[src/rtl/td4_pkg.sv]
// Shared TD4 definitions: execution-controller state encoding and the CPU
// opcode map, reused by the CPU core and the assembler tests.
package td4_pkg;

  typedef enum logic [2:0] {
    ST_RSTHOLD = 3'd0,
    ST_IDLE    = 3'd1,
    ST_RUN     = 3'd2,
    ST_STEP    = 3'd3,
    ST_CHECK   = 3'd4
  } ctrl_state_e;

  // Upper nibble of each TD4 instruction byte; the lower nibble is the immediate.
  localparam logic [3:0] OP_ADD_A   = 4'b0000;
  localparam logic [3:0] OP_MOV_A_B = 4'b0001;
  localparam logic [3:0] OP_IN_A    = 4'b0010;
  localparam logic [3:0] OP_MOV_A   = 4'b0011;
  localparam logic [3:0] OP_MOV_B_A = 4'b0100;
  localparam logic [3:0] OP_ADD_B   = 4'b0101;
  localparam logic [3:0] OP_IN_B    = 4'b0110;
  localparam logic [3:0] OP_MOV_B   = 4'b0111;
  localparam logic [3:0] OP_OUT_B   = 4'b1001;
  localparam logic [3:0] OP_OUT_IM  = 4'b1011;
  localparam logic [3:0] OP_JNC     = 4'b1110;
  localparam logic [3:0] OP_JMP     = 4'b1111;

  function automatic logic is_jump(input logic [3:0] op);
    return (op == OP_JNC) || (op == OP_JMP);
  endfunction

endpackage

[src/rtl/td4_prescaler.sv]
// Run-rate prescaler: counts 0..div while enabled and ticks on the last count.
module td4_prescaler #(
  parameter int DIV_W = 16
) (
  input  logic             CLOCK,
  input  logic             RESET_N,
  input  logic             clear,
  input  logic             enable,
  input  logic [DIV_W-1:0] div,
  output logic             tick
);

  logic [DIV_W-1:0] cnt;

  // >= so that lowering div below the running count still ticks at the next compare.
  assign tick = enable && (cnt >= div);

  // NOTE: sequential state always uses non-blocking assignments so every
  // register samples the pre-edge values of its neighbours.
  always_ff @(posedge CLOCK or negedge RESET_N) begin
    if (!RESET_N) begin
      cnt <= '0;
    end else if (clear || tick) begin
      cnt <= '0;
    end else if (enable) begin
      cnt <= cnt + 1'b1;
    end
  end

endmodule

[src/rtl/td4_exec_ctrl.sv]
// TD4 execution controller: CPU reset sequencing, free-run / single-step
// clock-enable generation, and breakpoint / self-jump halt detection.
module td4_exec_ctrl
  import td4_pkg::*;
#(
  parameter int PC_W       = 8,
  parameter int RST_CYCLES = 4,
  parameter int DIV_W      = 16
) (
  input  logic             CLOCK,
  input  logic             RESET_N,
  input  logic             run_req,
  input  logic             step_req,
  input  logic             halt_req,
  input  logic             soft_rst_req,
  input  logic [DIV_W-1:0] div,
  input  logic             bp_en,
  input  logic [PC_W-1:0]  bp_addr,
  input  logic [PC_W-1:0]  pc,
  output logic             cpu_ce,
  output logic             cpu_rst,
  output logic [2:0]       state,
  output logic             halted_bp,
  output logic             halted_loop,
  output logic [15:0]      step_count
);

  localparam int RC_W = (RST_CYCLES > 1) ? $clog2(RST_CYCLES) : 1;

  ctrl_state_e      state_q, state_d;
  logic [RC_W-1:0]  rst_cnt;
  logic             rst_done;
  logic             halt_pend;
  logic             from_step;
  logic [PC_W-1:0]  pc_prev;
  logic             tick;
  logic             bp_hit, loop_hit, halt_now;
  logic             set_bp, set_loop;

  td4_prescaler #(.DIV_W(DIV_W)) u_prescaler (
    .CLOCK   (CLOCK),
    .RESET_N (RESET_N),
    .clear   (state_q != ST_RUN),
    .enable  (state_q == ST_RUN),
    .div     (div),
    .tick    (tick)
  );

  assign rst_done = (rst_cnt == RC_W'(RST_CYCLES - 1));
  assign bp_hit   = bp_en && (pc == bp_addr);
  assign loop_hit = (pc == pc_prev);
  // A halt that arrived with the enable pulse is remembered into CHECK.
  assign halt_now = halt_req || halt_pend;
  assign state    = state_q;

  always_ff @(posedge CLOCK or negedge RESET_N) begin
    if (!RESET_N) state_q <= ST_RSTHOLD;
    else          state_q <= state_d;
  end

  // NOTE: every combinational output gets a default first, so no path can
  // leave it unassigned and infer a latch.
  always_comb begin
    state_d = state_q;
    if (soft_rst_req) begin
      state_d = ST_RSTHOLD;
    end else begin
      case (state_q)
        ST_RSTHOLD: if (rst_done) state_d = ST_IDLE;
        ST_IDLE: begin
          if (step_req)     state_d = ST_STEP;
          else if (run_req) state_d = ST_RUN;
        end
        ST_RUN: begin
          if (tick)          state_d = ST_CHECK;
          else if (halt_req) state_d = ST_IDLE;
        end
        ST_STEP:  state_d = ST_CHECK;
        ST_CHECK: begin
          if (halt_now || bp_hit || loop_hit || from_step) state_d = ST_IDLE;
          else                                             state_d = ST_RUN;
        end
        default:  state_d = ST_RSTHOLD;
      endcase
    end
  end

  always_comb begin
    cpu_ce   = 1'b0;
    cpu_rst  = 1'b0;
    set_bp   = 1'b0;
    set_loop = 1'b0;
    case (state_q)
      ST_RSTHOLD: cpu_rst = 1'b1;
      ST_RUN:     cpu_ce  = tick && !soft_rst_req;
      ST_STEP:    cpu_ce  = !soft_rst_req;
      ST_CHECK: begin
        if (!soft_rst_req && !halt_now) begin
          set_bp   = bp_hit;
          set_loop = !bp_hit && loop_hit;
        end
      end
      default: ;
    endcase
  end

  always_ff @(posedge CLOCK or negedge RESET_N) begin
    if (!RESET_N) begin
      rst_cnt     <= '0;
      halt_pend   <= 1'b0;
      from_step   <= 1'b0;
      pc_prev     <= '0;
      step_count  <= '0;
      halted_bp   <= 1'b0;
      halted_loop <= 1'b0;
    end else begin
      // Hold counter runs only while staying in RSTHOLD; a soft reset restarts it.
      if (state_q == ST_RSTHOLD && state_d == ST_RSTHOLD && !soft_rst_req)
        rst_cnt <= rst_cnt + 1'b1;
      else
        rst_cnt <= '0;

      halt_pend <= cpu_ce && halt_req;
      if (state_q == ST_IDLE) from_step <= (state_d == ST_STEP);
      if (cpu_ce) pc_prev <= pc;

      if (state_d == ST_RSTHOLD) begin
        step_count  <= '0;
        halted_bp   <= 1'b0;
        halted_loop <= 1'b0;
      end else begin
        if (cpu_ce && step_count != 16'hFFFF) step_count <= step_count + 16'd1;
        if (state_q == ST_IDLE && state_d != ST_IDLE) begin
          halted_bp   <= 1'b0;
          halted_loop <= 1'b0;
        end else begin
          if (set_bp)   halted_bp   <= 1'b1;
          if (set_loop) halted_loop <= 1'b1;
        end
      end
    end
  end

endmodule
[config.mk]
export PLATFORM = ihp-sg13g2
export DESIGN_NAME = td4_exec_ctrl
export DESIGN_NICKNAME = d
export VERILOG_FILES = /design/src/rtl/td4_pkg.sv /design/src/rtl/td4_prescaler.sv /design/src/rtl/td4_exec_ctrl.sv
export SDC_FILE = /design/constraint.sdc
export NUM_CORES = 1
export LEC_CHECK = 0
export BUFFER_PORTS_ARGS = -buffer_cell sg13g2_buf_2
export CORE_ASPECT_RATIO = 1.25
export CORE_UTILIZATION = 43
export CTS_BUF_LIST = sg13g2_buf_8
export DETAILED_ROUTE_END_ITERATION = 7
export PLACE_DENSITY = 0.66
export SKIP_LAST_GASP = 1
export SYNTH_ARGS = -nofsm -noshare
export SYNTH_HDL_FRONTEND = slang
export SYNTH_SLANG_ARGS = --single-unit
[constraint.sdc]
create_clock -name CLOCK -period 3.1 [get_ports CLOCK]
set_input_delay 0.31 -clock CLOCK [delete_from_list [all_inputs] [get_ports CLOCK]]
set_output_delay 0.31 -clock CLOCK [all_outputs]
set_load 0.02 [all_outputs]
[ihp-sg13g2_excerpts/config.mk]
# Some lines of ihp-sg13g2/config.mk
# A value set with ?= is a default, which the design's own settings replace.
export DONT_USE_CELLS += \
sg13g2_lgcp_1 \
sg13g2_sighold \
sg13g2_slgcp_1 \
sg13g2_dfrbp_2
export IO_PLACER_V ?= Metal2
export IO_PLACER_H ?= Metal3
export CORE_MARGIN ?= 17.5
export PLACE_DENSITY ?= 0.65
export MIN_ROUTING_LAYER    ?= Metal2
export MAX_ROUTING_LAYER    ?= Metal5
[ihp-sg13g2_excerpts/tech.lef]
# Some lines of ihp-sg13g2/lef/sg13g2_tech.lef
LAYER Metal1
  TYPE ROUTING ;
  DIRECTION HORIZONTAL ;
  PITCH 0.42 ;
  WIDTH 0.16 ;
END Metal1
LAYER Metal2
  TYPE ROUTING ;
  DIRECTION VERTICAL ;
  PITCH 0.48 ;
  WIDTH 0.20 ;
END Metal2
LAYER Metal3
  TYPE ROUTING ;
  DIRECTION HORIZONTAL ;
  PITCH 0.42 ;
  WIDTH 0.20 ;
END Metal3
LAYER Metal4
  TYPE ROUTING ;
  DIRECTION VERTICAL ;
  PITCH 0.48 ;
  WIDTH 0.20 ;
END Metal4
LAYER Metal5
  TYPE ROUTING ;
  DIRECTION HORIZONTAL ;
  PITCH 0.42 ;
  WIDTH 0.20 ;
END Metal5
# Some lines of ihp-sg13g2/lef/sg13g2_stdcell.lef
SITE CoreSite
  CLASS CORE ;
  SIZE 0.48 BY 3.78 ;
END CoreSite
[ihp-sg13g2_excerpts/setRC.tcl]
# Some lines of ihp-sg13g2/setRC.tcl
# kohm/um and pF/um, for estimates until the routed wires are extracted.
set_layer_rc -layer Metal2 -resistance 2.53519E-03 -capacitance 1.69121E-04
set_layer_rc -layer Metal3 -resistance 1.54329E-03 -capacitance 1.82832E-04
set_layer_rc -layer Metal4 -resistance 6.31424E-04 -capacitance 1.66454E-04
set_layer_rc -layer Metal5 -resistance 6.84051E-04 -capacitance 8.57431E-05
set_wire_rc -signal -resistance 2.07259E-03 -capacitance 1.73072E-04
set_wire_rc -clock -resistance 2.48603E-03 -capacitance 1.44812E-04
[ihp-sg13g2_excerpts/cells.lib]
/* Excerpt of the cell library that the flow read, with its values unchanged. Cells: for some kinds
   of gate, the type with the most total area after synthesis. Some cells of the worst setup path
   after synthesis are included. Delay tables are given for some arcs of that path. Of an arc's
   conditions, only those that set its delay on the path are kept. Everything else is left out. */
/* ihp-sg13g2/lib/sg13g2_stdcell_typ_1p20V_25C.lib */
library (sg13g2_stdcell_typ_1p20V_25C) {
  delay_model : table_lookup;
  capacitive_load_unit (1,pf);
  leakage_power_unit : "1pW";
  time_unit : "1ns";
  voltage_unit : "1V";
  nom_temperature : 25;
  nom_voltage : 1.2;
  operating_conditions (sg13g2_stdcell_typ_1p20V_25C) {
    process : 1;
    temperature : 25;
    voltage : 1.2;
  }
  lu_table_template (TIMING_DELAY_7x7ds1) {
    variable_1 : input_net_transition;
    variable_2 : total_output_net_capacitance;
  }
  cell (sg13g2_a21o_1) {
    area : 12.7008;
    cell_leakage_power : 158.296;
    pin (X) {
      direction : "output";
      function : "((A1*A2)+B1)";
      max_capacitance : 0.3;
      timing () {
        related_pin : "A2";
        timing_sense : positive_unate;
        timing_type : combinational;
        when : "!B1";
        cell_rise (TIMING_DELAY_7x7ds1) {
          index_1 ("0.0186, 0.0966, 0.174, 0.3294, 0.6408, 1.263, 2.5074");
          index_2 ("0.001, 0.0234, 0.039, 0.0648, 0.108, 0.18, 0.3");
          values ( \
            "0.0846909, 0.155278, 0.199183, 0.271057, 0.390935, 0.59023, 0.922085", \
            "0.117911, 0.188922, 0.232824, 0.304773, 0.424575, 0.62442, 0.95584", \
            "0.142171, 0.214277, 0.258252, 0.330322, 0.450171, 0.649512, 0.981379", \
            "0.17877, 0.252846, 0.296815, 0.3688, 0.488619, 0.687889, 1.01985", \
            "0.232075, 0.311295, 0.355585, 0.427341, 0.546953, 0.74658, 1.07855", \
            "0.304253, 0.394796, 0.439326, 0.510855, 0.629981, 0.829792, 1.16153", \
            "0.400099, 0.509819, 0.556676, 0.629451, 0.749362, 0.949057, 1.28164" \
          );
        }
      }
    }
    pin (A1) {
      direction : "input";
      capacitance : 0.00271758;
    }
    pin (A2) {
      direction : "input";
      capacitance : 0.00280734;
    }
    pin (B1) {
      direction : "input";
      capacitance : 0.00263163;
    }
  }
  cell (sg13g2_dfrbpq_1) {
    area : 48.9888;
    cell_leakage_power : 510.516;
    pin (Q) {
      direction : "output";
      function : "IQ";
      max_capacitance : 0.3;
    }
    pin (CLK) {
      direction : "input";
      capacitance : 0.00276968;
    }
    pin (D) {
      direction : "input";
      capacitance : 0.00141962;
    }
    pin (RESET_B) {
      direction : "input";
      capacitance : 0.00508666;
    }
    ff (IQ,IQN) {
      clear : "RESET_B'";
      clocked_on : "CLK";
      next_state : "D";
    }
  }
  cell (sg13g2_o21ai_1) {
    area : 9.072;
    pin (Y) {
      direction : "output";
      function : "!((A1+A2)*B1)";
      max_capacitance : 0.3;
      timing () {
        related_pin : "A1";
        timing_sense : negative_unate;
        timing_type : combinational;
        cell_rise (TIMING_DELAY_7x7ds1) {
          index_1 ("0.0186, 0.0966, 0.174, 0.3294, 0.6408, 1.263, 2.5074");
          index_2 ("0.001, 0.0234, 0.039, 0.0648, 0.108, 0.18, 0.3");
          values ( \
            "0.0668415, 0.223627, 0.330984, 0.508018, 0.804765, 1.29807, 2.12143", \
            "0.0953483, 0.256032, 0.363672, 0.540956, 0.837477, 1.33134, 2.15476", \
            "0.113884, 0.283765, 0.391799, 0.569293, 0.86581, 1.36012, 2.18272", \
            "0.14018, 0.334521, 0.447091, 0.626565, 0.923634, 1.41808, 2.24234", \
            "0.177062, 0.419033, 0.545726, 0.737104, 1.04045, 1.5361, 2.35958", \
            "0.230108, 0.545586, 0.69841, 0.92049, 1.25197, 1.76604, 2.59242", \
            "0.311662, 0.729801, 0.929623, 1.20332, 1.59581, 2.17108, 3.04503" \
          );
        }
      }
    }
    pin (A1) {
      direction : "input";
      capacitance : 0.00337155;
    }
    pin (A2) {
      direction : "input";
      capacitance : 0.0033406;
    }
    pin (B1) {
      direction : "input";
      capacitance : 0.00320963;
    }
  }
  cell (sg13g2_xor2_1) {
    area : 14.5152;
    cell_leakage_power : 184.817;
    pin (X) {
      direction : "output";
      function : "(A^B)";
      max_capacitance : 0.3;
    }
    pin (A) {
      direction : "input";
      capacitance : 0.00574527;
    }
    pin (B) {
      direction : "input";
      capacitance : 0.00513561;
    }
  }
}
# Use of the excerpt's cells after synthesis
[synth_cell_usage]
columns = ["cell_type", "n", "total_area_um2"]
rows = [
  ["dfrbpq_1", 49, 2400.5],
  ["xor2_1", 23, 333.8],
  ["a21o_1", 14, 177.8],
  ["o21ai_1", 17, 154.2],
  ["other types (28)", 211, 2095.4],
  ["total", 314, 5161.7],
]

# Worst setup path after synthesis, arc by arc
# No wires, ideal clock.
[synth_launch]
path_type = "register to register"
launch_clk_at_ns = 0.0000
[synth_arcs]
columns = ["cell_type", "arc", "edges", "input_slew_ns", "fanout", "output_load_pF", "cell_delay_ns"]
rows = [
  ["dfrbpq_1", "CLK to Q", "rise to rise", 0.0000, 7, 0.0393, 0.2565],
  ["and4_2", "B to X", "rise to rise", 0.1666, 5, 0.0142, 0.2394],
  ["and4_1", "D to X", "rise to rise", 0.0658, 1, 0.0027, 0.1628],
  ["buf_2", "A to X", "rise to rise", 0.0401, 6, 0.0178, 0.0923],
  ["nand4_1", "D to Y", "rise to fall", 0.0484, 2, 0.0056, 0.1299],
  ["or2_1", "A to X", "fall to fall", 0.1201, 3, 0.0084, 0.1501],
  ["o21ai_1", "A1 to Y", "fall to rise", 0.0447, 1, 0.0028, 0.0890],
  ["a21o_2", "B1 to X", "rise to rise", 0.0694, 1, 0.0087, 0.0923],
  ["buf_8", "A to X", "rise to rise", 0.0420, 9, 0.0282, 0.0779],
  ["and2_2", "B to X", "rise to rise", 0.0285, 1, 0.0087, 0.1038],
  ["buf_8", "A to X", "rise to rise", 0.0409, 10, 0.0286, 0.0775],
  ["a21o_1", "A2 to X", "rise to rise", 0.0287, 1, 0.0014, 0.0903],
]
[synth_path_end]
arrival_time_ns = 1.5617
t_required_ns = 2.9822
path_slack_ns = 1.4205

==> results.json <==
{
  "ir_worst_vdd_mv": 2.408,
  "h-tree-depth": 3,
  "die_area_mm2": 0.02095,
  "r2r-end": "step_count[11]",
  "crit_arrival_ns": 1.61,
  "place_congestion": 0.4825,
  "worstReg2RegStart": "step_count[0]",
  "clkPwrFrac": 0.271,
  "grt_max_degree": 9,
  "netSwitchingFraction": 0.1611,
  "num_rows": 32,
  "drt-initial-drc-count": 142,
  "p_leak_uw": 0.3887,
  "nFillCells": 680,
  "synthFlopType": "dfrbpq_1",
  "pwr-share-comb": 0.078,
  "slew_headroom": 0.8694,
  "dr.pass1.iters": 4,
  "fin_util": 0.5092,
  "r2r_cells": 9,
  "grt_overflow_total": 0,
  "tns_ns": 0,
  "yosysSeqAreaShare": 0.4650,
  "ff2ff_setup_slack_ns": 1.26,
  "final_nets": 435,
  "seq_area_mm2": 0.002400,
  "hold_start": "halted_loop",
  "cts_tree": "done",
  "vias_per_cell": 5.930,
  "cts_sinks": 49,
  "drc": 0,
  "power.internal_uw": 1158,
  "routed_wl_um": 9273,
  "ys_seq_elements": 49,
  "syn_nets": 353,
  "p_per_area_mw_per_mm2": 230.1,
  "cts_buffers": 9,
  "diodes": 0,
  "antenna_found_initial": 0,
  "cp.required_ns": 2.79,
  "clkLatencyLatePin_ns": 0.17,
  "core_mm2": 0.01179,
  "synth-warning-count": 1,
  "die_h_um": 157.5,
  "drv_fanout": 0,
  "fin_crit_ns": 1.924,
  "multi_input_area_mm2": 0.002558,
  "first_global_vias": 2438,
  "timing.fmax_ghz": 0.5196,
  "grt_usage": 0.06416,
  "drive_above_1_share": 0.1870,
  "whs_endpoint": "halted_loop",
  "mappedNetlistArea_mm2": 0.005162,
  "syn_inst": 314,
  "rsz0062_at_grt": "false",
  "wire_per_inst_um": 23.12,
  "yosys.area.top_type": "dfrbpq_1",
  "synth_cell_type_count": 32,
  "clockBufferDepth": 2,
  "status": "finished clean",
  "dieWidth_um": 133,
  "whs_ns": 0.2887,
  "synthTopCellsByArea": "dfrbpq_1 (47%), xor2_1 (6.5%), xnor2_1 (3.7%)",
  "synthToLayoutAreaGrowth_pct": 16.27,
  "synth_top_area_share": 0.4650,
  "cts_root_buffer": "buf_8",
  "io_buffer_count": 61,
  "start_util": 0.4380,
  "cts_setup_buffers": 0,
  "synth_common_cells": "dfrbpq_1 (49), xor2_1 (23), nand2_1 (21)",
  "dpl.hpwl_um": 7443,
  "fin_crit_sh": 0.6208,
  "seq_power_share": 0.651,
  "hold_viol_final": 0,
  "clk_pin_slew_ns": 0.03,
  "maxSlewViolCount": 0,
  "final_antenna_net_count": 0,
  "ctsResizeCount": 0,
  "nWellTaps": 0,
  "skew_ns": 0.002929,
  "hold_buffers": 0,
  "grt_pass1_wl_um": 14980,
  "worstMarginPinSlew_ns": 0.3274,
  "endpoint_kind": "output port",
  "critPathMaxFanout": 7,
  "synth.most_common_cell": "dfrbpq_1",
  "path_class": "reg -> out",
  "p_sw_uw": 222.5,
  "vias": 2378,
  "syn_avg_cell_area_um2": 16.44,
  "setup_viol": 0,
  "io_pins": 62,
  "drv_cap": 0,
  "hold_class": "reg -> reg",
  "worstSetupStartpointType": "flip-flop",
  "holdPathStages": 2
}
-- layer usage --
metal / wire, um / up-vias / track usage
Metal4: 389 / 0 / 0.003682
Metal2: 5182 / 1024 / 0.1749
Metal5: 0 / - / 0
Metal1: - / 1302 / -
Metal3: 3701 / 52 / 0.09007
-- cell type report --
class,instances,share of cell area
Clock buffer,9,0.03537
Clock inverter,7,0.006348
Inverter,20,0.01814
Multi-Input combinational cell,237,0.4262
Sequential cell,49,0.3999
Timing Repair Buffer,79,0.1140
-- sequential cells by signal, summed over array words and instances (netlist names) --
signal           cells
from_step            1
halt_pend            1
halted_bp            1
halted_loop          1
pc_prev              8
rst_cnt              2
state                3
step_count          16
u_prescaler.cnt     16
-- worst max path at each step --
stage / depth (start not counted) / startpoint / slack, ns / end
2_1_floorplan: 11 / step_count[0] / 1.42 / step_count[8]
3_3_place_gp: 10 / div[15] / 1.25 / cpu_ce
3_5_place_dp: 10 / div[15] / 1.23 / cpu_ce
4_1_cts: 9 / u_prescaler.cnt[6] / 1.15 / cpu_ce
5_1_grt: 9 / u_prescaler.cnt[6] / 1.01 / cpu_ce
6_report: 9 / u_prescaler.cnt[6] / 1.18 / cpu_ce
-- power by group through the flow --
| stage | combinational (uW) | clock (uW) | sequential (uW) |
|---|---|---|---|
| 2_1_floorplan | 62.4 | 0 | 905 |
| 3_3_place_gp | 107 | 0 | 907 |
| 3_5_place_dp | 109 | 0 | 907 |
| 4_1_cts | 109 | 386 | 899 |
| 5_1_grt | 122 | 409 | 901 |
| 6_report | 108 | 374 | 899 |
-- critical path: stages (launching register included) --
cell	delay (ns)
dfrbpq_1	0.24
nand2b_1	0.12
nand3_1	0.11
a221oi_1	0.13
a221oi_1	0.12
a21o_1	0.19
a21o_1	0.19
inv_1	0.06
buf_1	0.15
buf_2	0.14
-- cells in the final DEF, fill, tap and decap left out --
| cell type | instances |
|---|---|
| buf_8 | 9 |
| dfrbpq_1 | 49 |
| nor3_1 | 17 |
| nand3b_1 | 4 |
| and3_1 | 1 |
| nor2_1 | 13 |
| and2_2 | 1 |
| nand2b_1 | 19 |
| and2_1 | 6 |
| a21o_2 | 1 |
| xor2_1 | 23 |
| buf_1 | 18 |
| nor4_1 | 7 |
| nor2b_1 | 8 |
| o21ai_1 | 17 |
| xnor2_1 | 13 |
| nand3_1 | 13 |
| and4_1 | 6 |
| mux2_1 | 9 |
| or2_1 | 9 |
| and4_2 | 1 |
| and3_2 | 1 |
| nand2_1 | 21 |
| a21oi_2 | 1 |
| a21oi_1 | 14 |
| nand4_1 | 6 |
| a22oi_1 | 6 |
| or4_1 | 1 |
| a221oi_1 | 5 |
| a21o_1 | 14 |
| inv_1 | 27 |
| buf_2 | 61 |
-- kinds of logic (layout without fill, tap and decap cells) --
logic type | count (synthesis) | in the layout | synth area share
AOI/OAI and AO/OA | 58 | 58 | 0.1212
xor gates and xnor gates | 36 | 36 | 0.1012
buffers and inverters | 28 | 115 | 0.03937
DFF | 49 | 49 | 0.4650
muxes | 9 | 9 | 0.03164
and+or+nand+nor | 134 | 134 | 0.2415
-- per-stage QoR --
stage                     cell area [um2]  setup slack (ns)  total power, uW  std cells
after floorplan                      5162             1.421            967.5        314
after global placement               5752             1.254             1014        385
final                                6002             1.176             1381        401
after CTS                            6002             1.150             1394        401
after detailed placement             5752             1.227             1016        385
after global routing                 6002             1.011             1431        401
(Power assumes the default switching activity.)
